[src/rtl/decode_issue_pkg.sv]
// Shared types and constants for the decode issue controller slice.
package decode_issue_pkg;

  typedef enum logic [1:0] {
    RUN    = 2'd0,
    DRAIN  = 2'd1,
    HALT   = 2'd2,
    SERIAL = 2'd3
  } issue_state_e;

  localparam logic [6:0] OPC_SYSTEM = 7'b1110011;

  typedef struct packed {
    logic [31:0] insn;
  } issue_entry_t;

  function automatic logic is_system(input issue_entry_t e);
    return e.insn[6:0] == OPC_SYSTEM;
  endfunction

endpackage

[src/rtl/decode_issue_ctrl_if.sv]
// Fetch, decode-issue, retire and redirect signals of decode_issue_ctrl.
interface decode_issue_ctrl_if #(
  parameter int XLEN    = 32,
  parameter int ORDER_W = 64,
  parameter int MAX_OUT = 4
);
  localparam int OUT_W = $clog2(MAX_OUT + 1);

  logic               in_valid;
  logic               in_ready;
  logic [31:0]        in_insn;
  logic               dec_valid;
  logic               dec_ready;
  logic [31:0]        dec_insn;
  logic [XLEN-1:0]    dec_pc;
  logic [ORDER_W-1:0] dec_order;
  logic               ret_valid;
  logic               ret_trap;
  logic               redir_valid;
  logic               redir_ready;
  logic [XLEN-1:0]    redir_pc;
  logic               halted;
  logic [OUT_W-1:0]   outstanding;
  logic               proto_err;

  modport master (
    output in_valid, in_insn, dec_ready, ret_valid, ret_trap, redir_valid, redir_pc,
    input  in_ready, dec_valid, dec_insn, dec_pc, dec_order, redir_ready, halted,
           outstanding, proto_err
  );

  modport slave (
    input  in_valid, in_insn, dec_ready, ret_valid, ret_trap, redir_valid, redir_pc,
    output in_ready, dec_valid, dec_insn, dec_pc, dec_order, redir_ready, halted,
           outstanding, proto_err
  );
endinterface

[src/rtl/decode_issue_ctrl_issue_fifo2.sv]
// Two-entry valid/ready FIFO with synchronous flush (flush beats push/pop).
module issue_fifo2
  import decode_issue_pkg::*;
(
  input  logic         clk,
  input  logic         reset,
  input  logic         i_flush,
  input  logic         i_push,
  input  issue_entry_t i_data,
  input  logic         i_pop,
  output issue_entry_t o_data,
  output logic         o_full,
  output logic         o_empty
);
  issue_entry_t r_mem [2];
  logic         r_wptr;
  logic         r_rptr;
  logic [1:0]   r_count;
  logic         w_push;
  logic         w_pop;

  assign o_full  = (r_count == 2'd2);
  assign o_empty = (r_count == 2'd0);
  assign w_pop   = i_pop && !o_empty;
  // A push into a full FIFO is accepted when the head leaves on the same edge.
  assign w_push  = i_push && (!o_full || w_pop);
  assign o_data  = r_mem[r_rptr];

  always_ff @(posedge clk) begin
    if (!reset || i_flush) begin
      r_wptr  <= 1'b0;
      r_rptr  <= 1'b0;
      r_count <= '0;
    end else begin
      if (w_push) r_wptr <= ~r_wptr;
      if (w_pop)  r_rptr <= ~r_rptr;
      r_count <= r_count + {1'b0, w_push} - {1'b0, w_pop};
    end
  end

  always_ff @(posedge clk) begin
    if (w_push) r_mem[r_wptr] <= i_data;
  end
endmodule

[src/rtl/decode_issue_ctrl.sv]
// In-order issue sequencer feeding the decoder; trap -> drain -> halt -> redirect.
// Optional DECODE_ISSUE_SERIAL_SYSTEM_EN serialises SYSTEM-opcode words.
module decode_issue_ctrl
  import decode_issue_pkg::*;
#(
  parameter int              XLEN     = 32,
  parameter logic [XLEN-1:0] RESET_PC = 'h0,
  parameter int              MAX_OUT  = 4,
  parameter int              ORDER_W  = 64
) (
  input logic              clk,
  input logic              reset,
  decode_issue_ctrl_if.slave bus
);
  localparam int               OUT_W     = $clog2(MAX_OUT + 1);
  localparam logic [OUT_W-1:0] MAX_OUT_C = OUT_W'(MAX_OUT);

  issue_state_e       r_state, w_state_next;
  logic [XLEN-1:0]    r_pc;
  logic [ORDER_W-1:0] r_order;
  logic [OUT_W-1:0]   r_out, w_out_next;
  logic               r_perr;

  issue_entry_t w_head, w_in_entry;
  logic w_full, w_empty, w_accept_state, w_head_ok;
  logic w_in_ready, w_dec_valid, w_trap, w_issue, w_push, w_ret_ok;

`ifdef DECODE_ISSUE_SERIAL_SYSTEM_EN
  assign w_accept_state = (r_state == RUN) || (r_state == SERIAL);
  assign w_head_ok      = !is_system(w_head) || (r_out == '0);
`else
  assign w_accept_state = (r_state == RUN);
  assign w_head_ok      = 1'b1;
`endif

  assign w_in_entry  = '{insn: bus.in_insn};
  assign w_in_ready  = reset && !w_full && w_accept_state;
  assign w_dec_valid = reset && (r_state == RUN) && !w_empty && (r_out < MAX_OUT_C) && w_head_ok;
  // A trapping retire wins over an issue handshake presented on the same edge.
  assign w_trap      = bus.ret_valid && bus.ret_trap && w_accept_state;
  assign w_issue     = w_dec_valid && bus.dec_ready && !w_trap;
  assign w_push      = bus.in_valid && w_in_ready;
  assign w_ret_ok    = bus.ret_valid && (r_out != '0);
  assign w_out_next  = r_out + OUT_W'(w_issue) - OUT_W'(w_ret_ok);

  issue_fifo2 u_fifo (
    .clk     (clk),
    .reset   (reset),
    .i_flush (w_trap),
    .i_push  (w_push),
    .i_data  (w_in_entry),
    .i_pop   (w_issue),
    .o_data  (w_head),
    .o_full  (w_full),
    .o_empty (w_empty)
  );

  always_comb begin
    w_state_next = r_state;
    case (r_state)
      RUN: begin
        if (w_trap) w_state_next = DRAIN;
`ifdef DECODE_ISSUE_SERIAL_SYSTEM_EN
        else if (w_issue && is_system(w_head)) w_state_next = SERIAL;
`endif
      end
      DRAIN:  if (w_out_next == '0) w_state_next = HALT;
      HALT:   if (bus.redir_valid) w_state_next = RUN;
`ifdef DECODE_ISSUE_SERIAL_SYSTEM_EN
      SERIAL: if (bus.ret_valid) w_state_next = bus.ret_trap ? DRAIN : RUN;
`endif
      default: w_state_next = RUN;
    endcase
  end

  always_ff @(posedge clk) begin
    if (!reset) begin
      r_state <= RUN;
      r_pc    <= RESET_PC;
      r_order <= '0;
      r_out   <= '0;
      r_perr  <= 1'b0;
    end else begin
      r_state <= w_state_next;
      r_out   <= w_out_next;
      if (bus.ret_valid && (r_out == '0)) r_perr <= 1'b1;
      if ((r_state == HALT) && bus.redir_valid) r_pc <= bus.redir_pc;
      else if (w_issue) r_pc <= r_pc + XLEN'(4);
      if (w_issue) r_order <= r_order + ORDER_W'(1);
    end
  end

  assign bus.in_ready    = w_in_ready;
  assign bus.dec_valid   = w_dec_valid;
  assign bus.dec_insn    = w_head.insn;
  assign bus.dec_pc      = r_pc;
  assign bus.dec_order   = r_order;
  assign bus.redir_ready = reset && (r_state == HALT);
  assign bus.halted      = (r_state == HALT);
  assign bus.outstanding = r_out;
  assign bus.proto_err   = r_perr;
endmodule

[src/flat_wrapper.sv]
// flat-port wrapper written by rule: the top's interface ports become plain ports
module decode_issue_ctrl_flat import decode_issue_pkg::*;
#(
  parameter int              XLEN     = 32,
  parameter logic [XLEN-1:0] RESET_PC = 'h0,
  parameter int              MAX_OUT  = 4,
  parameter int              ORDER_W  = 64
)
  (clk, reset, bus_in_valid, bus_in_insn, bus_dec_ready, bus_ret_valid, bus_ret_trap, bus_redir_valid, bus_redir_pc, bus_in_ready, bus_dec_valid, bus_dec_insn, bus_dec_pc, bus_dec_order, bus_redir_ready, bus_halted, bus_outstanding, bus_proto_err);
  decode_issue_ctrl_if #(.XLEN(XLEN), .ORDER_W(ORDER_W), .MAX_OUT(MAX_OUT)) bus_i ();
  input logic clk;
  input logic reset;
  input wire logic [$bits(bus_i.in_valid)-1:0] bus_in_valid;
  input wire logic [$bits(bus_i.in_insn)-1:0] bus_in_insn;
  input wire logic [$bits(bus_i.dec_ready)-1:0] bus_dec_ready;
  input wire logic [$bits(bus_i.ret_valid)-1:0] bus_ret_valid;
  input wire logic [$bits(bus_i.ret_trap)-1:0] bus_ret_trap;
  input wire logic [$bits(bus_i.redir_valid)-1:0] bus_redir_valid;
  input wire logic [$bits(bus_i.redir_pc)-1:0] bus_redir_pc;
  output wire logic [$bits(bus_i.in_ready)-1:0] bus_in_ready;
  output wire logic [$bits(bus_i.dec_valid)-1:0] bus_dec_valid;
  output wire logic [$bits(bus_i.dec_insn)-1:0] bus_dec_insn;
  output wire logic [$bits(bus_i.dec_pc)-1:0] bus_dec_pc;
  output wire logic [$bits(bus_i.dec_order)-1:0] bus_dec_order;
  output wire logic [$bits(bus_i.redir_ready)-1:0] bus_redir_ready;
  output wire logic [$bits(bus_i.halted)-1:0] bus_halted;
  output wire logic [$bits(bus_i.outstanding)-1:0] bus_outstanding;
  output wire logic [$bits(bus_i.proto_err)-1:0] bus_proto_err;
  assign bus_i.in_valid = bus_in_valid;
  assign bus_i.in_insn = bus_in_insn;
  assign bus_i.dec_ready = bus_dec_ready;
  assign bus_i.ret_valid = bus_ret_valid;
  assign bus_i.ret_trap = bus_ret_trap;
  assign bus_i.redir_valid = bus_redir_valid;
  assign bus_i.redir_pc = bus_redir_pc;
  assign bus_in_ready = bus_i.in_ready;
  assign bus_dec_valid = bus_i.dec_valid;
  assign bus_dec_insn = bus_i.dec_insn;
  assign bus_dec_pc = bus_i.dec_pc;
  assign bus_dec_order = bus_i.dec_order;
  assign bus_redir_ready = bus_i.redir_ready;
  assign bus_halted = bus_i.halted;
  assign bus_outstanding = bus_i.outstanding;
  assign bus_proto_err = bus_i.proto_err;
  decode_issue_ctrl #(.XLEN(XLEN), .RESET_PC(RESET_PC), .MAX_OUT(MAX_OUT), .ORDER_W(ORDER_W)) u_core (.clk(clk), .reset(reset), .bus(bus_i));
endmodule
[config.mk]
export PLATFORM = ihp-sg13g2
export DESIGN_NAME = decode_issue_ctrl_flat
export DESIGN_NICKNAME = d
export VERILOG_FILES = /design/src/rtl/decode_issue_pkg.sv /design/src/rtl/decode_issue_ctrl_if.sv /design/src/rtl/decode_issue_ctrl_issue_fifo2.sv /design/src/rtl/decode_issue_ctrl.sv /design/src/flat_wrapper.sv
export SDC_FILE = /design/constraint.sdc
export NUM_CORES = 1
export LEC_CHECK = 0
export BUFFER_PORTS_ARGS = -buffer_cell sg13g2_buf_2
export CAP_MARGIN = 20
export CORE_AREA = 20 20 243 246
export CTS_CLUSTER_SIZE = 8
export DETAILED_ROUTE_END_ITERATION = 8
export DIE_AREA = 0 0 263 266
export PLACE_DENSITY = 0.61
export SLEW_MARGIN = 40
export SYNTH_ARGS = -nofsm -noshare
export SYNTH_HDL_FRONTEND = slang
export SYNTH_SLANG_ARGS = --single-unit
[constraint.sdc]
create_clock -name clk -period 2.4 [get_ports clk]
set_input_delay 0.24 -clock clk [delete_from_list [all_inputs] [get_ports clk]]
set_output_delay 0.24 -clock clk [all_outputs]
set_load 0.005 [all_outputs]
==> run summary, run 1 <==
The global-route wire length before repair came out at 55.80 mm. The arrival time at the worst endpoint came out at 2130 ps. The sink count of the clock tree came out at ~170. The number of nets with antenna violations after detailed routing is 0. In this run, the number of DRC markers left after iteration 0 of detailed routing was 327. The run finished, with violations left. The worst path in the final design needs a cycle of 1877 ps, including I/O delays and setup.

Across the routed clock network, the largest skew measured is 25.81 ps. From synthesis to final layout, the design area changed by 26.07%. The deepest clock path buffer count is 3. The clock latency at the later pin of the worst-skew pair is ~390 ps.

After floorplanning, the core was sized to cover 0.04967 mm². The post-detailed-route wirelength per cell came out at 27.14 µm. The effective utilization at floorplan came out at 34.63%. In this run, post-CTS repair resized a total of 0 instances. The leakage power came out at around 1900 nW.

The setup violation total in the final timing report is 0. Dividing the final minimum period by the clock period gives 78.20%. In this run, CTS created clock tree buffers numbering 49.

The critical path in this run is classified as reg2reg. The amount of wire on Metal4 after detailed routing is 531 µm. The Metal3 wire length came out at 16.48 mm. The analysis attributes to net switching a power of 1.330 mW. In this run the horizontal extent of the chip is around 260 µm. For this run, design rule violations remaining after detail routing come to 0. The final global-route overflow total is 0. The worst-case headroom to the max-slew limit came out at 85.13%. The worst-margin pin slew came out at roughly 370 ps. The average size of a mapped cell is 18.68 µm². Row generation in the floorplan step produced 59 rows. The die height is roughly 270 µm. The maximum number of pins on one net before global-route repair came out at 17. The congestion estimate from routability-driven global placement came to approximately 0.54. At the worst endpoint, the required time is 2650 ps. The via count of the first global-routing pass is a little under 8000.

The cell-internal power came out at ~6.7 mW. The fraction of power spent switching nets came out at roughly 17%. TritonCTS built the clock tree. The max-fanout violation count came to 1. The number of antenna violations at the first check in global routing is 0. The tool flagged a number of max-cap violations equal to 0. The final reports fail on max-fanout violations. Adding up every negative setup slack in the final design gives 0 ps. The portion of total power attributed to the clock network is 36.8%. The part of the power in combinational logic is between 7 and 8%. The global routing usage summed across all routing layers came out at slightly below 7%. Cells with a size suffix above 1 make up 22.30% of the layout.

The final max-slew violation count came to 0. The worst setup path is captured at a flip-flop. The worst hold path belongs to the class in2reg. Before antenna repair, the detailed router went through 4 iterations.

The count of different cell masters after synthesis is 33. The count of boundary I/O pins came out at 207. The clock slew seen by the registers of the worst setup and hold paths came out at 30 ps. The top cell types in the final layout, fill and taps aside, are sg13g2_buf_2, sg13g2_dfrbpq_1, sg13g2_tiehi, sg13g2_mux2_1, sg13g2_nor2_1. The number of I/O port buffers came out at a little over 200. The CTS H-tree depth is 5. The area enclosed by the die boundary is approximately 0.07 mm². The flip-flop and latch count after synthesis came out at 171.

The number of nets in the final layout is roughly 1400. The total half-perimeter wirelength after legalization and detailed placement came out at approximately 29 mm. The highest fanout seen on the critical path came out at 8. The post-synth design cell area is 0.01720 mm². Setup repair after global routing left no endpoint under its margin. For this run, the number of Yosys warnings is 1. The wire length on Metal2 came out at 19.98 mm. Dividing the detail-routed via count by the number of cells gives 5.540.

The number of hold violations in the final report was 0. The final worst hold slack is 44.64 ps. The number of antenna diodes in the final layout is 0. The synthesized netlist cell count is 921.

The highest achievable clock rate came out at 532.9 MHz. Of the total power, registers draw 55.3%. The share of the Yosys chip area taken by registers is between 40% and 50%. The maximum resistive drop on vdd is ~9 mV. Tap insertion was completed with 0 tapcells. The CTS root buffer is sg13g2_buf_8.

Wires add up to 36.99 mm. The routed layout has 7551 vias. The sort of element at the start of the critical path is a flip-flop. Dividing total power by cell area gives a power density of 369.4 mW/mm². The highest metal layer with signal wires is Metal4. The most common cell after layout, fill and taps aside is sg13g2_buf_2.
==> synth_stat cells <==
| library cell | count | area (µm²) |
|---|---|---|
| sg13g2_a21o_1 | 3 | 38.10 |
| sg13g2_nor4_2 | 16 | 348.4 |
| sg13g2_a22oi_1 | 1 | 10.85 |
| sg13g2_o21ai_1 | 40 | 362.9 |
| sg13g2_nor2_2 | 2 | 21.77 |
| sg13g2_inv_1 | 39 | 212.3 |
| sg13g2_buf_8 | 9 | 212.3 |
| sg13g2_mux2_1 | 142 | 2576 |
| sg13g2_or2_1 | 9 | 81.65 |
| sg13g2_buf_2 | 13 | 117.9 |
| sg13g2_or3_1 | 14 | 177.8 |
| sg13g2_and4_1 | 24 | 348.4 |
| sg13g2_nand4_1 | 26 | 283.0 |
| sg13g2_nor3_1 | 25 | 226.8 |
| sg13g2_nor4_1 | 17 | 185.1 |
| sg13g2_nor2b_1 | 2 | 18.14 |
| sg13g2_a221oi_1 | 16 | 232.2 |
| sg13g2_and3_1 | 3 | 38.10 |
| sg13g2_buf_4 | 10 | 145.2 |
| sg13g2_buf_16 | 1 | 45.36 |
| sg13g2_nand3_1 | 23 | 208.7 |
| sg13g2_nor2_1 | 80 | 580.6 |
| sg13g2_dfrbpq_1 | 171 | 8377 |
| sg13g2_tiehi | 1 | 7.258 |
| sg13g2_nand2b_1 | 7 | 63.50 |
| sg13g2_or4_1 | 6 | 87.09 |
| sg13g2_xnor2_1 | 19 | 275.8 |
| sg13g2_and2_1 | 48 | 435.5 |
| sg13g2_nand2_1 | 40 | 290.3 |
| sg13g2_xor2_1 | 3 | 43.55 |
| sg13g2_buf_1 | 46 | 333.8 |
| sg13g2_a21oi_1 | 34 | 308.4 |
| sg13g2_nor3_2 | 31 | 506.2 |
==> state kept, by name, indices dropped and copies added (netlist names), named ones only <==
name / count
u_core.bus.dec_order: 64
u_core.u_fifo.r_mem: 64
u_core.bus.dec_pc: 32
u_core.bus.outstanding: 3
u_core.r_state: 2
u_core.u_fifo.r_count: 2
u_core.bus.proto_err: 1
u_core.u_fifo.r_rptr: 1
u_core.u_fifo.r_wptr: 1
==> repair_timing <==
action,in CTS,in global routing
setup buffers,0,0
hold buffers,0,6
hold endpoints to repair,0,9
==> critical path, stage by stage, from the launching register on <==
cell	delay, ps
sg13g2_dfrbpq_1	220
sg13g2_nand3_1	210
sg13g2_or4_1	370
sg13g2_or4_1	350
sg13g2_buf_1	240
sg13g2_nor4_2	160
sg13g2_mux2_1	180
==> layer usage <==
layer | vias up | track usage (%)
Metal5 | - | 0
Metal4 | 0 | 0.01890
Metal3 | 106 | 11.10
Metal2 | 3349 | 17.26
Metal1 | 4096 | -
==> power groups by stage <==
stage / combinational, mW / sequential (mW) / clock (mW)
3_5_place_dp: 0.631 / 4.46 / 0
3_3_place_gp: 0.627 / 4.45 / 0
4_1_cts: 0.640 / 4.43 / 3.01
6_report: 0.635 / 4.43 / 2.95
2_1_floorplan: 0.398 / 4.43 / 0
5_1_grt: 0.702 / 4.45 / 3.15
==> logic make-up (layout without fill, tap and decap cells) <==
| family | after synthesis | count (layout) | share of synthesized area (%) |
|---|---|---|---|
| compound gates | 94 | 94 | 5.538 |
| xor+xnor | 22 | 22 | 1.857 |
| buf+inv | 118 | 390 | 6.203 |
| flops | 171 | 171 | 48.70 |
| mux | 142 | 142 | 14.98 |
| other cells | 1 | 171 | 0.04219 |
| simple gates | 373 | 373 | 22.68 |
==> worst paths after layout <==
| path | startpoint | end | slack (ps) | cells past startpoint |
|---|---|---|---|---|
| worst max-delay path | u_core.bus.dec_order[21] | u_core.bus.dec_order[57] | 520 | 6 |
| worst min-delay path | bus_redir_pc[1] | u_core.bus.dec_pc[1] | 40 | 3 |
| worst max register to register | u_core.bus.dec_order[21] | u_core.bus.dec_order[57] | 520 | 6 |
| worst min register to register | u_core.bus.proto_err | u_core.bus.proto_err | 280 | 2 |
==> final cells by class <==
cell class	instances	area (µm²)
sequential	171	8377
multi-input combinational	631	7749
inverter	39	212.3
timing repair buffer	291	2540
clock inverter	11	59.88
fill	3037	27990
tie	171	1241
clock buffer	49	1504
==> through the flow <==
step / worst slack [ps] / instance area (µm²) / power [mW] / utilization, % / instances
after floorplan: 957.1 / 18430 / 4.823 / - / 1091
after global placement: 572.7 / 20020 / 5.081 / 40.31 / 1297
after detailed placement: 547.5 / 20020 / 5.095 / 40.31 / 1297
after CTS: 529.8 / 21590 / 8.081 / 43.46 / 1357
after global routing: 320.0 / 21680 / 8.300 / 43.66 / 1363
final: 523.3 / 21680 / 8.009 / 43.66 / 1363
(Power assumes the default switching activity.)
==> inputs of run 2 (changes only) <==
ABC_AREA = 1   (was default)
CORE_AREA = 20 20 233 236   (was 20 20 243 246)
DIE_AREA = 0 0 253 256   (was 0 0 263 266)
PLACE_DENSITY = 0.64   (was 0.61)
clock period = 1.7 ns   (was 2.4 ns; I/O delays follow)
==> run 2 against run 1 <==
Compared with the run above:
- the flow finishes with violations (max-fanout violations, negative setup slack)
- clock power up 42%
- via count up 17%
- clock skew down 20 ps
- combinational power up 73%
- critical path depth up 23
- worst hold slack worse by 19 ps
- sequential share of layout area down 4.2 points
- wire length up 4.6%
- fmax down 28%
- design area up 12%
- synthesized cell count up 9.6%
- final cell count up 30%
- critical path type unchanged
- largest power group unchanged
==> run summary, run 2 <==
The die height is 256 µm. The number of I/O port buffers came out at 206. The checks that failed: max-fanout violations, negative setup slack. The maximum resistive drop on vdd came out at about 8.7 mV. The cell with the most instances on the worst path is sg13g2_nor2_2. The number of nets with antenna violations after detailed routing is 0.

The fraction of power spent switching nets is 17.79%. By startpoint and endpoint, the worst setup path is classified as reg2reg. The clock slew seen by the registers of the worst setup and hold paths came out at 30 ps. The leakage power is 1434 nW. The part of the power in combinational logic came out at roughly a tenth.

The arrival time at the worst endpoint is roughly 2900 ps. Summing the sequential cell areas from Yosys gives 53.31% of the chip area. The area enclosed by the die boundary is 0.06477 mm².

The total number of vias is between 8000 and 9000. Entering global routing, the biggest net connects 17 pins. The total half-perimeter wirelength after legalization and detailed placement is 29.50 mm. The instance count along the most critical hold path is 3. Leaving out fill and tap cells, the most frequent cells in the layout are sg13g2_buf_1, sg13g2_buf_2, sg13g2_tiehi, sg13g2_dfrbpq_1, sg13g2_nand2_1. The largest delay contributor family on the critical path is simple AND/OR/NAND/NOR gates.

The share of synthesized area in the top cell type comes to 53.31%. The highest fanout seen on the critical path is 3. The worst path uses 153.1% of the clock period. Among all stages on the critical path, the largest delay is contributed by sg13g2_dfrbpq_2.

By area the synthesized netlist is led by sg13g2_dfrbpq_1, sg13g2_nand2_1, sg13g2_o21ai_1, sg13g2_inv_1, sg13g2_nor2_1. The number of hold violations in the final report is 0. The run finished, with violations left. The max-fanout violation count was 1. Row generation in the floorplan step produced 56 rows.

The worst path required time is 1950 ps. Using the TritonRoute via totals, the vias-per-cell ratio works out to ~5. Setup violations remaining at the end of the flow were counted as 66.

The flip-flop and latch count after synthesis is 171. The min-delay analysis places its worst path in the category in2reg. In the synthesized netlist, the cells that appear most often are sg13g2_dfrbpq_1, sg13g2_nand2_1, sg13g2_inv_1.

The post-layout minimum cycle time came out at 2602 ps. The synthesized netlist cell count came out at slightly above 1000. The number of stages on the worst setup path is 29. After Yosys synthesis, and, or, nand and nor cells account for 23.08% of the synthesized area. The number of buffers and inverters on the critical path is 8. Cells with a size suffix above 1 make up 27.63% of the layout.

The total of max-cap violations came out at 0. The final global-route overflow total came out at 0. At the end of the flow the core is filled with cells to 54.11%. The number of antenna violations at the first check in global routing came to 0. Static timing analysis puts the maximum clock frequency at approximately 380 MHz. The worst-case headroom to the max-slew limit came out at approximately nine tenths. The post-synth design cell area is roughly 0.016 mm². The weighted congestion at the end of routability-driven global placement is around 0.58. The net load switching power is roughly 2.1 mW.

The total wirelength of the detailed-routed design came out at 38.70 mm. TritonCTS built the clock tree. The area share of xor/xnor cells in the synthesized design is roughly 1.4%. Each instance of the synthesized netlist takes up on average approximately 16 µm². The post-synthesis mux area share is 3.695%. The final worst hold slack is 25.39 ps.

The cell-internal power came out at 9.501 mW. The number of search-and-repair iterations in the first detailed-routing pass is 4. The worst-margin pin slew came out at around 250 ps. The number of nets in the final layout came out at around 1800. The post-synthesis to final-layout area growth is 54.98%. The via count of the first global-routing pass came out at 9354. The portion of total power attributed to the clock network is 36.2%. The number of clock buffers inserted by TritonCTS came out at roughly 50. Measured in cells, the most critical reg-to-reg path has a length of 29.

The synthesized design spends more area on one cell type than any other, namely sg13g2_dfrbpq_1. The placeable core region is between 0.04 and 0.05 mm². The clock tree skew after final layout came out at about 5.5 ps. The sort of element at the start of the critical path is a flip-flop. The compound-cell area share of the yosys netlist came out at 10.97%.

The width of the die came out at about 250 µm. The CTS H-tree depth came out at 5. The final max-slew violation count came out at 0. The global-route wire length before repair came out at 60.77 mm. The number of warnings reported in the yosys synthesis log is 1. In this run, distinct cell masters in the synthesized netlist total 33. The detailed router finished its first iteration with 296 violations. The prevailing post-synth register cell is sg13g2_dfrbpq_1. The deepest clock path buffer count is 3. The worst setup path is captured at a flip-flop. The setup slack of the critical path after layout came out at -902.1 ps.

Setup repair after global routing could not meet its margin everywhere. The number of tapcells came out at 0. The effective utilization at floorplan is about a third.

The count of boundary I/O pins came out at 207. The largest single stage delay on the critical path is 190 ps. The global routing usage summed across all routing layers came out at about 7.9%.

The post-detailed-route wirelength per cell is 21.78 µm. The CTS root buffer is sg13g2_buf_8. The clock latency at the later pin of the worst-skew pair is ~370 ps.

The number of antenna diodes is 0. The DRC violations left is 0. The dominant combinational cell family by area after synthesis is simple AND/OR/NAND/NOR gates. Leaving out fill and tap cells, the most frequent cell in the layout is sg13g2_buf_1. The sink count of the clock tree is 171. The power per cell area is 474.6 mW/mm². Sequential cells burn 54.3% of the power. Yosys instantiated no cell more often than sg13g2_dfrbpq_1.
run 2: cell families (layout without fill, tap and decap cells):
logic type      Yosys count  count (layout)
compound gates          175             175
xor+xnor                 15              15
buf+inv                 183             781
flops                   171             171
mux                      32              32
other cells               1             171
simple gates            432             432
run 2: path summary, 6_finish.rpt:
check                                   from                          to  slack, ps
setup / recovery           u_core.r_state[1]    u_core.bus.dec_order[39]       -900
hold / removal               bus_in_insn[19]  u_core.u_fifo.r_mem[0][19]         30
setup reg to reg           u_core.r_state[1]    u_core.bus.dec_order[39]       -900
hold reg to reg   u_core.u_fifo.r_mem[1][10]  u_core.u_fifo.r_mem[1][10]        280
run 2: final cells by class:
type	instances	area [µm²]
clock buffers	50	1511
clock inverters	11	59.88
flip-flops and latches	171	8392
fillers	2611	20660
repair buffers	585	5723
tie cells	171	1241
inverters	135	780.2
multi-input cells	654	6648
run 2: worst register-to-register path, delay by kind of cell, from the launching register on:
family | cells | stage delay, ps
flip-flops | 1 | 190
buffers and inverters | 8 | 450
AND/OR/NAND/NOR | 21 | 1840
run 2: repair_timing:
item,CTS,global route
hold buffers,34,2
resized for setup,58,136
setup buffers,174,71
pin swaps,41,69
endpoints found under the hold margin,60,2
endpoints found under the setup margin,73,150
run 2: per-layer routing:
metal	vias to the layer above	wire [µm]	global-route usage (%)
Metal5	-	8	0
Metal4	2	560	0.04744
Metal3	100	17180	12.81
Metal2	3942	20950	19.70
Metal1	4824	-	-
run 2: per-stage QoR:
stage                     std cells  setup slack [ps]  setup TNS [ps]  area, µm²  total power [mW]
after floorplan                1179            -570.3           -9678      17100             6.820
after global placement         1585            -711.3          -23100      20480             7.252
after detailed placement       1585            -806.4          -27310      20480             7.282
after CTS                      1822            -700.6          -61420      23900             11.60
after global routing           1777             -1105          -44860      24350             11.99
final                          1777            -902.1          -29350      24350             11.56
run 2: power by group through the flow:
stage / Sequential (mW) / Clock (mW) / Combinational, mW
final: 6.28 / 4.18 / 1.10
after global routing: 6.31 / 4.45 / 1.23
after CTS: 6.27 / 4.27 / 1.07
after detailed placement: 6.32 / 0 / 0.961
after global placement: 6.31 / 0 / 0.943
after floorplan: 6.28 / 0 / 0.541
==> inputs of run 3 (changes only) <==
ABC_AREA = default   (was 1)
CORE_AREA = 20 20 243 246   (was 20 20 233 236)
DIE_AREA = 0 0 263 266   (was 0 0 253 256)
PLACE_DENSITY = 0.54   (was 0.64)
==> run 3 against run 2 <==
Compared with the run above:
- the run ends with max-fanout violations unresolved
- first-iteration DRC count is 21% lower
- core utilization is 8.3 points lower
- fmax is 67% higher
- final cell count is 19% lower
- setup slack better by 1000 ps
- power is 1.0% lower
- clock-buffer cell count is 1 lower
- non-clock buffer count is 217 lower
- sequential share of layout area is 2.4 points higher
- clock skew is 11 ps higher
- register-to-register slack better by 1000 ps
==> run summary, run 3 (same netlist as run 1, synthesis figures left out) <==
The post-layout minimum cycle time came out at 1556 ps. The count of standard-cell rows came out at 59. The critical path goes through or2_1 -> nand4_1 -> buf_1 -> nor3_2 -> buf_1 -> buf_1 -> and4_1 -> nor3_2.

The arrival time at the worst endpoint came out at approximately 1800 ps. Cell internal power was estimated by the tool at 9.497 mW. Across the routed clock network, the largest skew measured is 16.08 ps. The total half-perimeter wirelength after legalization and detailed placement is 29.43 mm. Net switching is approximately 17% of the power. The post-synthesis to final-layout area growth came out at 32.16%. The effective utilization at floorplan is 34.63%. The weighted congestion at the end of routability-driven global placement came out at 0.5347. The setup TNS after final layout came out at 0 ps. The setup slack on the worst flop-to-flop path is 140 ps.

The leakage power came out at ~1800 nW. The largest individual stage delay along the critical path comes from the cell sg13g2_dfrbpq_1. The DRC violations left came out at 0. The global routing usage summed across all routing layers came out at under 10%. At the pin with the least slew margin, the transition time is 364.3 ps. The total cell area at the placement stage came out at 0.02031 mm². After routing the design area is 0.02273 mm².

The width of the die is 263 µm. The instance count along the most critical hold path is 3. The number of instances in the placed design came out at 1327. The final global-route overflow total came out at 0. Leaving out fill and tap cells, the most frequent cell in the layout is sg13g2_buf_2. Sequential cells burn 54.6% of the power. The sink count of the clock tree came out at about 170. The max-fanout violation count came to 1.

The count of boundary I/O pins came out at 207. The share of the core filled with cells is 45.77%. The number of nets with antenna violations after detailed routing is 0. The repair_antennas step left the layout with diodes totalling 0. The global-route wire length before repair is around 58 mm. The non-filler instance count after layout came out at 1440. In this run the tightest slew margin relative to its limit is 85.47%.

The number of cells on the worst reg-to-reg path is 8. The portion of total power attributed to the clock network came out at 36.8%. The highest fanout seen on the critical path is 8.

Setup repair after global routing left no endpoint under its margin. Across the VDD grid, the largest voltage drop is 7.143 mV. The clock latency at the later pin of the worst-skew pair is 380 ps.

The CTS H-tree depth came out at 5. The CTS root buffer is sg13g2_buf_8. The total wirelength of the detailed-routed design came out at roughly 38 mm. The number of hold violations in the final report is 0.

The peak per-stage delay on the critical path came out at 220 ps. The worst path uses about 90% of the clock period. The maximum number of pins on one net before global-route repair is 17. The via count of the first global-routing pass is 8510.

By instance count, the cell type seen most on the critical path is sg13g2_buf_1. The top cell types in the final layout, fill and taps aside, are sg13g2_buf_2, sg13g2_dfrbpq_1, sg13g2_tiehi, sg13g2_mux2_1, sg13g2_buf_1. The tightest min-delay check is of the in2reg type. The critical path is of the reg2reg type. The flow inserted 0 tap cells. The sort of element at the start of the critical path is a flip-flop. TritonCTS built the clock tree. The startpoint identified for the worst register-to-register timing path is u_core.u_fifo.r_count[0]. The longest clock path from root to sink contains 3 buffers.

The detailed router finished its first iteration with between 200 and 250 violations. The sink of the worst hold path is u_core.bus.dec_pc[24]. The clock slew seen by the registers of the worst setup and hold paths is about 30 ps. Dividing the detail-routed wire length by the instance count gives 26.48 µm. Setup slack closes at ~140 ps.

The total number of vias is 7835. Prior to clock tree synthesis, the placed netlist has a worst setup slack of ~110 ps. The area enclosed by the die boundary came out at about 0.070 mm². The net load switching power is ~1.9 mW. The number of nets in the final layout came out at about 1500. The number of clock buffers inserted by TritonCTS is between 40 and 50. Using the TritonRoute via totals, the vias-per-cell ratio works out to 5.441. The startpoint identified for the worst hold timing path is bus_redir_pc[24]. The power per cell area is 503.2 mW/mm². The number of search-and-repair iterations in the first detailed-routing pass came out at 4. The most critical setup path has its startpoint at u_core.u_fifo.r_count[0]. The total of max-cap violations came out at 0.

The type of element capturing the critical path is a flip-flop. The share of cells above drive strength 1 came out at 22.01%. The worst path required time came out at between 1500 and 2000 ps.

The final reports fail on max-fanout violations. The run finished, with violations left. The number of antenna violations at the first check in global routing is 0. The setup violation total in the final timing report is 0. Buffers placed on the I/O ports in this run total 206. Static timing analysis puts the maximum clock frequency at roughly 640 MHz. The floorplan step defined a core boundary enclosing 0.04967 mm². The die height is 266 µm. The part of the power in combinational logic came out at 8.6%. The final max-slew violation count is 0. The reg-to-reg endpoint is u_core.bus.dec_pc[22].
## run 3: timing repair
item,in CTS,in global routing
setup buffers,0,1
setup endpoints to repair,0,6
hold endpoints to repair,84,0
hold buffers,52,0
gates resized for setup,0,2
## run 3: final cells by class
class | instances | area [µm²]
Timing Repair Buffer | 368 | 3587
Inverter | 39 | 214.1
Clock inverter | 11 | 59.88
Fill cell | 2968 | 26940
Clock buffer | 49 | 1504
Multi-Input combinational cell | 631 | 7749
Sequential cell | 171 | 8377
Tie cell | 171 | 1241
## run 3: metal layers
layer	vias up	GRT usage, %	routed length [µm]
Metal3	71	12.10	17940
Metal4	2	0	450
Metal1	4255	-	-
Metal5	-	0	12
Metal2	3507	17.03	19730
## run 3: worst max-delay path, delay by kind of cell (launching register included)
kind | cells | cell delay [ps]
buffers and inverters | 3 | 530
and+or+nand+nor | 5 | 680
DFF | 1 | 220
## run 3: worst max-delay path by stage
stage | end | depth (start not counted)
after floorplan | u_core.bus.dec_order[62] | 9
after global placement | u_core.bus.dec_order[52] | 6
after detailed placement | u_core.bus.dec_order[60] | 6
after CTS | bus_dec_valid | 6
after global routing | u_core.bus.dec_pc[22] | 8
final | u_core.bus.dec_pc[22] | 8
## run 3: power by group through the flow
stage / combinational, mW / sequential, mW / clock, mW
CTS: 0.999 / 6.25 / 4.32
finish: 0.988 / 6.25 / 4.20
global route: 1.09 / 6.28 / 4.50
global placement: 0.913 / 6.29 / 0
floorplan: 0.561 / 6.25 / 0
detailed placement: 0.913 / 6.30 / 0
## run 3: metrics by stage
step	total power, mW	hold WS, ps
2_1_floorplan	6.809	269.3
3_3_place_gp	7.203	280.5
3_5_place_dp	7.213	289.9
4_1_cts	11.57	4.253
5_1_grt	11.86	20.78
6_report	11.44	32.85
